===== config.mk =====
export PLATFORM = asap7
export DESIGN_NAME = aibnd_clkgate_ctrl
export DESIGN_NICKNAME = d
export VERILOG_FILES = /design/src/rtl/aibnd_clkgate_ctrl.sv
export SDC_FILE = /design/constraint.sdc
export NUM_CORES = 1
export LEC_CHECK = 0
export ABC_AREA = 1
export BUFFER_PORTS_ARGS = -buffer_cell BUFx2_ASAP7_75t_R
export CAP_MARGIN = 0
export CORE_ASPECT_RATIO = 1.4
export CORE_MARGIN = 2.5
export CORE_UTILIZATION = 60
export CORNER = BC
export DETAILED_ROUTE_END_ITERATION = 10
export PLACE_DENSITY = 0.83
export RECOVER_POWER = 100
export SLEW_MARGIN = 40
export SYNTH_ARGS = -nofsm -noshare
export SYNTH_HDL_FRONTEND = slang
export SYNTH_SLANG_ARGS = --single-unit

===== constraint.sdc =====
# times in ps, capacitances in fF
create_clock -name clk -period 150 [get_ports clk]
set_input_delay 7.5 -clock clk [delete_from_list [all_inputs] [get_ports clk]]
set_output_delay 7.5 -clock clk [all_outputs]
set_load 2 [all_outputs]

===== src/rtl/aibnd_clkgate_ctrl.sv =====
// Multi-channel clock-gate controller: per-channel enable synchroniser, OFF/WAKE/ON/DRAIN sequencer, registered gate enable and ack.
// Optional latch-based gated clock outputs are built when AIBND_CLKGATE_GCLK_EN is defined.
module aibnd_clkgate_ctrl #(
    parameter int NCH       = 4,
    parameter int SYNC_STG  = 2,
    parameter int WAKE_CYC  = 2,
    parameter int DRAIN_CYC = 3
) (
    input  logic           clk,
    input  logic           rst_n,
    input  logic [NCH-1:0] en_req,
    input  logic           force_on,
    output logic [NCH-1:0] gate_en,
    output logic [NCH-1:0] en_ack,
    output logic           busy,
    output logic [NCH-1:0] gclk_out,
    input  logic           vccl_aibnd,
    input  logic           vssl_aibnd
);

    localparam int MAXC = (WAKE_CYC > DRAIN_CYC) ? WAKE_CYC : DRAIN_CYC;
    localparam int CW   = (MAXC < 1) ? 1 : $clog2(MAXC + 1);

    typedef enum logic [1:0] {
        ST_OFF   = 2'd0,
        ST_WAKE  = 2'd1,
        ST_ON    = 2'd2,
        ST_DRAIN = 2'd3
    } state_t;

    logic           r_force_q;
    logic [NCH-1:0] w_fsm_gate;
    logic [NCH-1:0] w_ack;
    logic [NCH-1:0] w_busy;
    logic           w_unused_pwr;

    assign w_unused_pwr = vccl_aibnd ^ vssl_aibnd;

    always_ff @(posedge clk or negedge rst_n) begin
        if (!rst_n) begin
            r_force_q <= 1'b0;
        end else begin
            r_force_q <= force_on;
        end
    end

    for (genvar g = 0; g < NCH; g++) begin : g_ch
        logic [SYNC_STG-1:0] r_sync;
        state_t              r_state;
        logic [CW-1:0]       r_cnt;
        logic                r_gate;
        logic                r_ack;
        logic                r_busy;
        logic                w_es;

        always_ff @(posedge clk or negedge rst_n) begin
            if (!rst_n) begin
                r_sync <= '0;
            end else begin
                r_sync <= {r_sync[SYNC_STG-2:0], en_req[g]};
            end
        end

        assign w_es = r_sync[SYNC_STG-1];

        // Output flops are loaded alongside the state so they always reflect the state just entered.
        always_ff @(posedge clk or negedge rst_n) begin
            if (!rst_n) begin
                r_state <= ST_OFF;
                r_cnt   <= '0;
                r_gate  <= 1'b0;
                r_ack   <= 1'b0;
                r_busy  <= 1'b0;
            end else begin
                case (r_state)
                    ST_OFF: begin
                        if (w_es) begin
                            r_state <= ST_WAKE;
                            r_cnt   <= CW'(WAKE_CYC);
                            r_gate  <= 1'b1;
                            r_ack   <= 1'b0;
                            r_busy  <= 1'b1;
                        end
                    end
                    ST_WAKE: begin
                        if (!w_es) begin
                            r_state <= ST_OFF;
                            r_cnt   <= '0;
                            r_gate  <= 1'b0;
                            r_ack   <= 1'b0;
                            r_busy  <= 1'b0;
                        end else if (r_cnt == '0) begin
                            r_state <= ST_ON;
                            r_ack   <= 1'b1;
                            r_busy  <= 1'b0;
                        end else begin
                            r_cnt <= r_cnt - CW'(1);
                        end
                    end
                    ST_ON: begin
                        if (!w_es) begin
                            r_state <= ST_DRAIN;
                            r_cnt   <= CW'(DRAIN_CYC);
                            r_ack   <= 1'b0;
                            r_busy  <= 1'b1;
                        end
                    end
                    ST_DRAIN: begin
                        // A returning request re-arms straight to ON; the clock never stopped, so no wake is needed.
                        if (w_es) begin
                            r_state <= ST_ON;
                            r_cnt   <= '0;
                            r_ack   <= 1'b1;
                            r_busy  <= 1'b0;
                        end else if (r_cnt == '0) begin
                            r_state <= ST_OFF;
                            r_gate  <= 1'b0;
                            r_busy  <= 1'b0;
                        end else begin
                            r_cnt <= r_cnt - CW'(1);
                        end
                    end
                    default: begin
                        r_state <= ST_OFF;
                        r_cnt   <= '0;
                        r_gate  <= 1'b0;
                        r_ack   <= 1'b0;
                        r_busy  <= 1'b0;
                    end
                endcase
            end
        end

        assign w_fsm_gate[g] = r_gate;
        assign w_ack[g]      = r_ack;
        assign w_busy[g]     = r_busy;
    end

    assign gate_en = w_fsm_gate | {NCH{r_force_q}};
    assign en_ack  = w_ack;
    assign busy    = |w_busy;

`ifdef AIBND_CLKGATE_GCLK_EN
    // Enable is captured while clk is low, so it can only change outside the high phase.
    logic [NCH-1:0] r_en_lat;

    always_latch begin
        if (!rst_n) begin
            r_en_lat <= '0;
        end else if (!clk) begin
            r_en_lat <= gate_en;
        end
    end

    assign gclk_out = {NCH{clk}} & r_en_lat;
`else
    assign gclk_out = {NCH{1'b0}};
`endif

endmodule


## Word-level counts from Yosys, hierarchy flattened

Cells that the tools add are included.

| word-level totals | value |
|---|---|
| flip-flop bits (word level) | 37 |
| input port bits | 9 |
| logic and storage cells | 207 |

| cells by class | value |
|---|---|
| $add $sub $neg | 4 |
| equality and inequality tests | 44 |
| multiplexer cells | 104 |
| bitwise logic cells | 1 |
| reduce and logical (&&, ||, !) cells | 29 |

Operator list:

| operator | count |
|---|---|
| $mux 2 | 40 |
| $pmux 2 s4 | 8 |
| $ne 2x2->1 const B | 24 |
| $mux 1 | 44 |
| $pmux 1 s4 | 8 |
| $reduce_and 4->1 | 8 |
| $ne 3x3->1 const B | 8 |
| $reduce_and 5->1 | 4 |
| $eq 2x2->1 const B | 8 |
| $logic_not 2->1 | 8 |
| $pmux 1 s3 | 4 |
| $reduce_bool 3->1 | 4 |
| $eq 2x1->1 const B | 4 |
| $reduce_and 2->1 | 4 |
| $sub 2x1->2 const B | 4 |
| $or 4x4->4 | 1 |
| $reduce_or 4->1 | 1 |

## Logic depth before layout (Yosys ltp)

Gate-level depths: netlist of the first run.

| logic depth | value |
|---|---|
| depth after elaboration | 4 |
| depth in mapped cells | 6 |

## Worst setup path before layout of the first run

Ideal clock, no wire load.

| path | value |
|---|---|
| path kind | register to register |
| from | register g_ch[2].r_state[0] |
| to | register g_ch[2].r_cnt[0] |
| library setup time | 15.4 ps |
| data arrival time | 120.2 ps |
| required time | 134.6 ps |
| slack | 14.4 ps |
| stages on the path, launching flop included | 7 |
| path buffers | 1 |
| clock period less this slack | 135.6 ps |
| path through | DFFASRHQNx1 > BUFx12f > NOR2x2 > NAND2x1 > NAND2x2 > NAND2x1 > AOI22x1 |

| between the ends | value |
|---|---|
| word-level cells in the longest chain between the ends | 3 |
| elaborated cells on any way between the ends | 8 |
| those cells by class | eq/ne (5); mux (1); reduce/logical (2) |

RTL lines:

| what | RTL line | RTL |
|---|---|---|
| from (decl) | 49 | `state_t r_state;` |
| from (signal assigned) | 69 | `r_state <= ST_OFF;` |
| from (signal assigned) | 78 | `r_state <= ST_WAKE;` |
| from (signal assigned) | 87 | `r_state <= ST_OFF;` |
| $eq 2x2->1 or $logic_not 2->1 (tied branches) | 75 | `case (r_state)` |
| $ne 2x2->1 (no source line) | n/a |  |
| $reduce_and 2->1 (no source line) | n/a |  |
| to (signal assigned) | 79 | `r_cnt <= CW'(WAKE_CYC);` |
| to (signal assigned) | 97 | `r_cnt <= r_cnt - CW'(1);` |
| to (signal assigned) | 103 | `r_cnt <= CW'(DRAIN_CYC);` |
| to (decl) | 50 | `logic [CW-1:0] r_cnt;` |

Parallel ways exist; a longest one is shown, timed or not.
A chain may end at the register's enable or synchronous reset.

## Final worst setup path of the first run

| path | value |
|---|---|
| from | register g_ch[3].r_state[1] |
| to | register g_ch[3].r_busy |

| between the ends | value |
|---|---|
| word-level cells in the longest chain between the ends | 3 |
| elaborated cells on any way between the ends | 8 |
| those cells by class | eq/ne (5); mux (1); reduce/logical (2) |

RTL lines:

| what | RTL line | RTL |
|---|---|---|
| from (decl) | 49 |  |
| from (signal assigned) | 69 |  |
| from (signal assigned) | 78 |  |
| from (signal assigned) | 87 |  |
| $eq 2x2->1 or $logic_not 2->1 (tied branches) | 75 |  |
| $ne 2x2->1 (no source line) | n/a |  |
| $reduce_and 2->1 (no source line) | n/a |  |
| to (signal assigned) | 73 | `r_busy <= 1'b0;` |
| to (signal assigned) | 82 | `r_busy <= 1'b1;` |
| to (signal assigned) | 91 | `r_busy <= 1'b0;` |
| to (decl) | 53 | `logic r_busy;` |

Parallel ways exist; a longest one is shown, timed or not.

==> results of run 1 <==
## repair_timing
action                                 in CTS  in global routing
setup endpoints to repair                   0                  3
gates resized for setup                     0                  3
endpoints found under the hold margin      42                  0
setup buffers                               0                  1
hold buffers                               22                  0
## registers in the layout (all words and copies together), names as in the netlist
name	flops
g_ch.r_ack	4
g_ch.r_sync	8
r_force_q	1
g_ch.r_gate	4
g_ch.r_state	8
g_ch.r_busy	4
g_ch.r_cnt	8
## worst max-delay path: cells and delay by family (launching register included)
family / cells / cell delay, ps
AND/OR/NAND/NOR: 1 / 8
XOR/XNOR: 1 / 27
buffers and inverters: 1 / 18
flip-flops: 1 / 68
AO/OA/AOI/OAI: 1 / 14
## routing by layer
layer	up-vias	wire (um)
M4	13	45
M7	-	0
M1	882	-
M2	1211	184
M5	0	13
M6	0	0
M3	72	301
## synth_stat cells
master / number / area share
NAND2x1: 33 / 0.080
OA21x2: 3 / 0.0085
OR4x1: 2 / 0.0057
INVx2: 8 / 0.013
TIELOx1: 1 / 0.0012
INVx1: 21 / 0.026
NOR2x1: 8 / 0.020
INVx3: 4 / 0.0081
OR4x2: 1 / 0.0033
NAND3x1: 10 / 0.045
TIEHIx1: 1 / 0.0012
BUFx6f: 8 / 0.033
XNOR2x1: 1 / 0.0049
DFFASRHQNx1: 37 / 0.39
AND2x2: 6 / 0.015
AO21x1: 6 / 0.015
INVx5: 1 / 0.0028
NOR2x2: 10 / 0.041
INVx8: 1 / 0.0041
BUFx12f: 4 / 0.029
OAI21x1: 27 / 0.088
XOR2x2: 1 / 0.0045
AOI21x1: 17 / 0.055
BUFx2: 8 / 0.016
INVx4: 1 / 0.0024
AO22x2: 3 / 0.012
AOI211x1: 2 / 0.0098
NAND2x2: 9 / 0.037
AND3x1: 7 / 0.017
AOI22x1: 3 / 0.012
## path summary, 6_finish.rpt
kind	from	endpoint	slack (ps)	cells after the start
hold / removal	en_req[0]	g_ch[0].r_sync[0]$_DFF_PN0_	2	4
hold reg to reg	g_ch[2].r_sync[0]$_DFF_PN0_	g_ch[2].r_sync[1]$_DFF_PN0_	29	1
max in group asynchronous	rst_n	g_ch[3].r_cnt[0]$_DFFE_PN0P_	84	5
setup reg to reg	g_ch[3].r_state[1]$_DFFE_PN0P_	g_ch[3].r_busy$_DFFE_PN0P_	4	4
min in group asynchronous	rst_n	g_ch[1].r_state[0]$_DFFE_PN0P_	11	4
setup / recovery	g_ch[3].r_state[1]$_DFFE_PN0P_	g_ch[3].r_busy$_DFFE_PN0P_	4	4
## placed cells by master (no fill, tap or decap), types with 5 or more instances in the layout
master and instances:
NAND3x1 10, AOI21x1 17, AND3x1 7, AO21x1 6, BUFx2 42, NAND2x2 8
INVx2 8, TIEHIx1 37, DFFASRHQNx1 37, BUFx3 8, AND2x2 6, NOR2x1 8
INVx3 5, NAND2x1 34, OAI21x1 27, BUFx6f 10, NOR2x2 10, INVx1 21
## power breakdown
group	internal [uW]	switching [uW]	total, uW	leakage, uW
clock	87.0	125	212	0.000462
sequential	566	110	676	0.00433
combinational	569	868	1440	0.0155
total	1220	1100	2330	0.0202
## cell type report
| type | count | area share |
|---|---|---|
| Timing Repair Buffer | 54 | 0.114 |
| Multi-Input combinational cell | 149 | 0.401 |
| Inverter | 36 | 0.0478 |
| Sequential cell | 37 | 0.333 |
| Tap cell | 66 | 0.0457 |
| Clock inverter | 1 | 0.00173 |
| Clock buffer | 7 | 0.0145 |
| Tie cell | 41 | 0.0426 |
## cells by family (layout without fill, tap and decap cells)
| kind of cell | count (synthesis) | in the layout | synth area share |
|---|---|---|---|
| simple gates | 86 | 86 | 0.263 |
| xor+xnor | 2 | 2 | 0.00935 |
| flops | 37 | 37 | 0.391 |
| compound gates | 61 | 61 | 0.200 |
| other cells | 2 | 41 | 0.00244 |
| buf+inv | 56 | 98 | 0.134 |
## metrics by stage
step | hold slack [ps] | std cells | cell area (um2) | setup slack, ps
2_1_floorplan | -9.40 | 283 | 37.6 | 14.4
3_3_place_gp | 8.62 | 360 | 39.7 | 4.02
3_5_place_dp | 8.67 | 360 | 39.7 | 3.05
4_1_cts | 0.0503 | 390 | 42.0 | 1.39
5_1_grt | 0.826 | 391 | 42.1 | -0.875
6_report | 2.02 | 391 | 42.1 | 4.26
==> flow_metrics.tcl, run 1 <==
set metrics [dict create \
    die_w_um 11.5 \
    hold_viol 0 \
    slew_headroom 0.741 \
    status "finished clean" \
    seq_area_um2 14.0 \
    syn_inst 244 \
    critPathMaxFanout 8 \
    clock-sinks 37 \
    place_congestion 0.517 \
    viasPerCell 5.57 \
    numPortBuffers 15 \
    fmax_mhz 6860 \
    yosysSeqAreaShare 0.391 \
    slowest_delay_ps 68 \
    fillers 290 \
    vias 2178 \
    cp_cell_sequence "XNOR2x1 > BUFx3 > NOR2x2 > AO21x1" \
    num_io_pins 22 \
    min_period_over_period 0.972 \
    grt_busiest_layer "M3" \
    drc 0 \
    dieArea_um2 163 \
    root_buffer "BUFx2" \
    fin_nets 333 \
    post-route-min-period_ps 146 \
    dp_hpwl_um 419 \
    cp.required_ps 179 \
    first_pass_iters 4 \
    ys_types 30 \
    cts-buffers-inserted 5 \
    cpMaxStageDelayCell "DFFASRHQNx1" \
    maxSlewViolCount 0 \
    syn_area_um2 35.9 \
    finalCoreUtilization 0.729 \
    ys_warn_count 1 \
    multi_input_area_um2 16.9 \
    synth_area_per_cell_um2 0.147 \
    clk_latency_ps 39 \
    drt_wl_total_um 544 \
    critPathKind "flop to flop" \
    cap_violations 0 \
    cts_buffer_depth 2 \
    use_m4 0.0194 \
    start_kind "flop" \
    final-setup-viol-count 0 \
    tritoncts "built" \
    rows 33 \
    p_per_area_nw_per_um2 55200 \
    endpoint_kind "flop" \
    worst_ep_arrival_time_ps 174 \
    clkTransAtPathRegs_ps 25 \
    wire_per_inst_um 1.39 \
    start_util 0.621 \
    dieHeight_um 14.1 \
    areaGrowthSynthToFinish_pct 17.4 \
    worst_pin_slew_ps 83.0 \
    first_global_vias 2147 \
    synth-seq-cells 37 \
    fin_skew_ps 4.48 \
    m2_usage 0.0775 \
    final_antenna_net_count 0 \
    antenna_cells 0 \
    core_area_um2 57.7 \
    drive_above_1_share 0.335 \
    hp-class "primary input to flop" \
    ir_drop_v 0.0111 \
    static-leakage-power_uw 0.0202 \
    htree_levels 2 \
    fin_tns_setup_ps 0 \
    use_m3 0.0985 \
    grt_max_degree 25 \
    track_usage 0.0429 \
    grt_pass1_wl_um 939 \
    total_power_uw 2330 \
    drt_iter0_markers 31 \
    overflow 0 \
]
Note: power is estimated with default switching activity, not from simulation.
==> run 2: changes to the inputs <==
--- a/config.mk
+++ b/config.mk
@@ -8,13 +8,16 @@
 export ABC_AREA = 1
 export BUFFER_PORTS_ARGS = -buffer_cell BUFx2_ASAP7_75t_R
 export CAP_MARGIN = 0
+export CELL_PAD_IN_SITES_DETAIL_PLACEMENT = 1
+export CELL_PAD_IN_SITES_GLOBAL_PLACEMENT = 1
 export CORE_ASPECT_RATIO = 1.4
 export CORE_MARGIN = 2.5
-export CORE_UTILIZATION = 60
+export CORE_UTILIZATION = 49
 export CORNER = BC
 export DETAILED_ROUTE_END_ITERATION = 10
-export PLACE_DENSITY = 0.83
+export PLACE_DENSITY = 0.82
 export RECOVER_POWER = 100
+export SETUP_SLACK_MARGIN = 2.0
 export SLEW_MARGIN = 40
 export SYNTH_ARGS = -nofsm -noshare
 export SYNTH_HDL_FRONTEND = slang
==> flow_metrics.tcl, run 2 (synthesis results as in run 1) <==
set metrics [dict create \
    layout.cells.non_filler 404 \
    drive_above_1_share 0.352 \
    slowest_delay_ps 47 \
    reg2reg_to "g_ch[3].r_busy$_DFFE_PN0P_" \
    slew_headroom 0.605 \
    cap_violations 0 \
    first_global_vias 2212 \
    fmax_mhz 6940 \
    reg.largest.list "g_ch.r_cnt (8), g_ch.r_state (8), g_ch.r_sync (8)" \
    clock-sinks 37 \
    drt-m2-wl_um 211 \
    maxSlewViolCount 0 \
    cp.required_ps 143 \
    seq_area_um2 14.0 \
    critPathKind "flop to output port" \
    hold_viol 0 \
    cts-buffers-inserted 5 \
    m3_length_um 342 \
    r2r_cells 4 \
    wire_per_inst_um 1.48 \
    die_w_um 12.2 \
    place_congestion 0.544 \
    min_period_over_period 0.961 \
    core_area_um2 69.8 \
    ir_drop_v 0.0104 \
    tritoncts "built" \
    first_pass_iters 4 \
    final_antenna_net_count 0 \
    htree_levels 2 \
    dieHeight_um 15.1 \
    viasPerCell 5.33 \
    critPathMaxFanout 3 \
    worst_ep_arrival_time_ps 137 \
    cts_buffer_depth 2 \
    numPortBuffers 15 \
    worst_pin_slew_ps 126 \
    fin_tns_setup_ps 0 \
    total_power_uw 2370 \
    reg2reg_from "g_ch[3].r_state[1]$_DFFE_PN0P_" \
    grt_max_degree 34 \
    top_layer "M5" \
    cpMaxStageDelayCell "DFFASRHQNx1" \
    areaGrowthSynthToFinish_pct 19.6 \
    p_per_area_nw_per_um2 55400 \
    drt_wl_total_um 599 \
    endpoint_kind "output port" \
    cp_cell_sequence "INVx2 > OR4x1 > BUFx3" \
    drc 0 \
    fillers 529 \
    vias 2154 \
    track_usage 0.0412 \
    hold_ws_ps 0.445 \
    layout.cells.most_common "BUFx2" \
    grt_pass1_wl_um 1010 \
    overflow 0 \
    static-leakage-power_uw 0.0207 \
    dieArea_um2 185 \
    root_buffer "BUFx2" \
    status "finished clean" \
    r2r_setup_slack_ps 6 \
    rows 36 \
    start_util 0.514 \
    antenna_cells 0 \
    multi_input_area_um2 16.9 \
    fin_nets 340 \
    rsz0062_at_grt "yes" \
    start_kind "flop" \
    clkTransAtPathRegs_ps 27 \
    clk_latency_ps 39 \
    dp_hpwl_um 463 \
    fin_skew_ps 3.21 \
    num_io_pins 22 \
    m4_length_um 32 \
    post-route-min-period_ps 144 \
    dp_cells 367 \
    hp-class "primary input to async pin" \
    drt_iter0_markers 56 \
    layout_common_cells "BUFx2 (43), DFFASRHQNx1 (37), TIEHIx1 (37), NAND2x1 (34), OAI21x1 (27)" \
    final-setup-viol-count 0 \
]
[run 2: cell count changes in the layout (fill, tap and decap cells not counted), sizes merged]
cell / previous run / this run
INV: 37 / 38
BUF: 61 / 67
[run 2: what timing repair did]
item / CTS / global route
hold endpoints to repair: 42 / 1
setup buffers: 0 / 6
pin swaps: 0 / 0
resized for setup: 1 / 2
setup endpoints to repair: 1 / 8
hold buffers: 22 / 1
[run 2: power breakdown]
part	internal, uW	switching, uW	total (uW)
Clock	97.7	134	232
Combinational	592	885	1480
Sequential	566	99.5	666
Total	1260	1120	2370
[run 2: stage by stage]
stage / setup slack [ps] / cell area, um2 / utilization
after detailed placement: 8.30 / 40.0 / 0.573
after floorplan: 14.4 / 37.6 / -
after global placement: 10.8 / 40.0 / 0.573
final: 5.89 / 42.9 / 0.614
after CTS: 2.04 / 42.3 / 0.607
after global routing: 0.291 / 42.9 / 0.614
[run 2: cell type report]
class	count	area share
multi-input combinational	149	0.394
inverter	36	0.0473
timing repair buffer	61	0.124
clock buffer	6	0.0139
clock inverter	2	0.00340
tap	72	0.0490
sequential	37	0.327
tie	41	0.0418
[run 2: worst max-delay path by stage]
| stage | startpoint | end | slack, ps | cells past startpoint |
|---|---|---|---|---|
| floorplan | g_ch[2].r_state[0]$_DFFE_PN0P_ | g_ch[2].r_cnt[0]$_DFFE_PN0P_ | 14 | 6 |
| global placement | g_ch[3].r_state[1]$_DFFE_PN0P_ | g_ch[3].r_gate$_DFFE_PN0P_ | 11 | 5 |
| detailed placement | g_ch[3].r_state[1]$_DFFE_PN0P_ | g_ch[3].r_gate$_DFFE_PN0P_ | 8 | 5 |
| CTS | g_ch[0].r_busy$_DFFE_PN0P_ | busy | 2 | 3 |
| global route | g_ch[0].r_busy$_DFFE_PN0P_ | busy | 0.3 | 3 |
| finish | g_ch[2].r_busy$_DFFE_PN0P_ | busy | 6 | 3 |
[run 2: worst max-delay path: cells and delay by family (launching register included)]
family,cells,cell delay (ps)
DFF,1,47
buffers and inverters,2,23
and+or+nand+nor,1,26
[run 2: metal layers]
metal / vias up / GRT usage
M3: 44 / 0.0945
M1: 896 / -
M6: 0 / 0
M2: 1200 / 0.0755
M5: 0 / 0.0124
M4: 14 / 0.0153
M7: - / 0
==> run 3: changes to the inputs <==
--- a/config.mk
+++ b/config.mk
@@ -10,12 +10,12 @@
 export CAP_MARGIN = 0
 export CELL_PAD_IN_SITES_DETAIL_PLACEMENT = 1
 export CELL_PAD_IN_SITES_GLOBAL_PLACEMENT = 1
-export CORE_ASPECT_RATIO = 1.4
+export CORE_ASPECT_RATIO = 2
 export CORE_MARGIN = 2.5
-export CORE_UTILIZATION = 49
+export CORE_UTILIZATION = 44
 export CORNER = BC
 export DETAILED_ROUTE_END_ITERATION = 10
-export PLACE_DENSITY = 0.82
+export PLACE_DENSITY = 0.78
 export RECOVER_POWER = 100
 export SETUP_SLACK_MARGIN = 2.0
 export SLEW_MARGIN = 40
==> constraint.sdc (replaced) <==
# times in ps, capacitances in fF
create_clock -name clk -period 130 [get_ports clk]
set_input_delay 6.5 -clock clk [delete_from_list [all_inputs] [get_ports clk]]
set_output_delay 6.5 -clock clk [all_outputs]
set_load 2 [all_outputs]
==> flow_metrics.tcl, run 3 (synthesis results as in run 1) <==
set metrics [dict create \
    start_util 0.457 \
    dp_hpwl_um 529 \
    wire_per_inst_um 1.55 \
    worst_pin_slew_ps 62.9 \
    start_kind "flop" \
    first_pass_iters 4 \
    num_io_pins 22 \
    failed_checks "negative setup slack" \
    maxSlewViolCount 0 \
    netSwitchingFraction 0.447 \
    final_antenna_net_count 0 \
    hold_viol 0 \
    vias 2389 \
    total_power_uw 3230 \
    numPortBuffers 15 \
    clk_latency_ps 42 \
    drt_iter0_markers 20 \
    pre_cts_ws_ps -7.70 \
    place_congestion 0.489 \
    p_comb_frac 0.674 \
    fin_skew_ps 2.88 \
    endpoint_kind "output port" \
    critPathKind "flop to output port" \
    tritoncts "built" \
    final-setup-viol-count 30 \
    p_per_area_nw_per_um2 66100 \
    clkTransAtPathRegs_ps 18 \
    clock-sinks 37 \
    cap_violations 0 \
    drive_above_1_share 0.467 \
    drt_wl_total_um 727 \
    core_area_um2 78.5 \
    reg2reg_from "g_ch[0].r_state[0]$_DFFE_PN0P_" \
    placed_cell_area_um2 42.4 \
    rsz0062_at_grt "yes" \
    grt_max_degree 20 \
    p_seq_frac 0.241 \
    cts-buffers-inserted 5 \
    fmax_mhz 7080 \
    min_period_over_period 1.09 \
    antenna_cells 0 \
    layout.cells.most_common "BUFx3" \
    layout.cells.non_filler 469 \
    startpoint "g_ch[2].r_busy$_DFFE_PN0P_" \
    r2r_setup_slack_ps -11 \
    worst_ep_arrival_time_ps 135 \
    power.net_switching_uw 1450 \
    layout_common_cells "BUFx3 (53), DFFASRHQNx1 (37), TIEHIx1 (37), BUFx2 (36)" \
    critPathCapture "busy" \
    dieHeight_um 17.8 \
    die_w_um 11.4 \
    hold_ws_ps 10.4 \
    drc 0 \
    slew_headroom 0.804 \
    setup_slack_ps -11.3 \
    status "finished with violations" \
    r2r_cells 6 \
    grt_pass1_wl_um 1170 \
    post-route-min-period_ps 141 \
    cp.required_ps 124 \
    power.internal_uw 1790 \
    dieArea_um2 202 \
    rows 46 \
    critPathMaxFanout 2 \
    static-leakage-power_uw 0.0256 \
    root_buffer "BUFx4" \
    fin_nets 386 \
    dp_cells 404 \
    p_clk_frac 0.086 \
    track_usage 0.0449 \
    first_global_vias 2551 \
    htree_levels 2 \
    cts_buffer_depth 2 \
    reg.largest.list "g_ch.r_cnt (8), g_ch.r_state (8), g_ch.r_sync (8)" \
    overflow 0 \
    final_cell_area_um2 48.9 \
    viasPerCell 5.09 \
    hp-class "primary input to flop" \
    areaGrowthSynthToFinish_pct 36.5 \
    reg2reg_to "g_ch[0].r_state[1]$_DFFE_PN0P_" \
    ir_drop_v 0.0109 \
]
run 3: cell count changes in the layout (fill, tap and decap cells not counted), sizes merged:
cell	delta
BUF	+46
INV	-1
run 3: timing repair:
action | in CTS | in global routing
endpoints found under the setup margin | 31 | 31
pin swaps | 22 | 11
hold endpoints to repair | 23 | 0
resized for setup | 19 | 3
setup buffers | 23 | 11
hold buffers | 24 | 0
run 3: layout make-up:
cell class                 instances  area (um2)
clock buffer                       6       0.685
timing repair buffer             107        9.83
clock inverter                     1      0.0875
sequential                        37        14.0
multi-input combinational        149        17.8
inverter                          36        2.08
tap                               92        2.68
tie                               41        1.79
fill                             602        29.5
run 3: worst min-delay path by stage:
stage | start | end | slack (ps) | cells past startpoint
final | en_req[2] | g_ch[2].r_sync[0]$_DFF_PN0_ | 10 | 5
after global routing | en_req[2] | g_ch[2].r_sync[0]$_DFF_PN0_ | 9 | 5
after CTS | en_req[2] | g_ch[2].r_sync[0]$_DFF_PN0_ | 9 | 5
after detailed placement | en_req[0] | g_ch[0].r_sync[0]$_DFF_PN0_ | 8 | 1
after global placement | en_req[0] | g_ch[0].r_sync[0]$_DFF_PN0_ | 8 | 1
after floorplan | rst_n | g_ch[0].r_ack$_DFFE_PN0P_ | -10 | 0
run 3: routing by layer:
metal	vias to the layer above	global-route usage	routed length, um
M1	985	-	-
M5	0	0.0123	15
M4	13	0.0153	34
M2	1343	0.0704	221
M7	-	0	0
M6	0	0	0
M3	48	0.114	456
run 3: through the flow:
stage                     setup TNS (ps)  utilization
after floorplan                    -22.6            -
after global placement             -75.1        0.540
after detailed placement            -106        0.540
after CTS                           -174        0.609
after global routing                -319        0.624
final                               -193        0.624
run 3: worst max-delay path: stages, from the launching register on:
cell and delay, ps:
DFFASRHQNx1 44, INVx2 7, OR4x1 27, BUFx3 15
run 3: power groups by stage:
| stage | sequential (uW) | clock [uW] | combinational, uW |
|---|---|---|---|
| final | 778 | 278 | 2180 |
| after global routing | 788 | 293 | 2270 |
| after CTS | 783 | 281 | 2080 |
| after detailed placement | 788 | 0 | 1800 |
| after global placement | 783 | 0 | 1780 |
| after floorplan | 793 | 0 | 1530 |
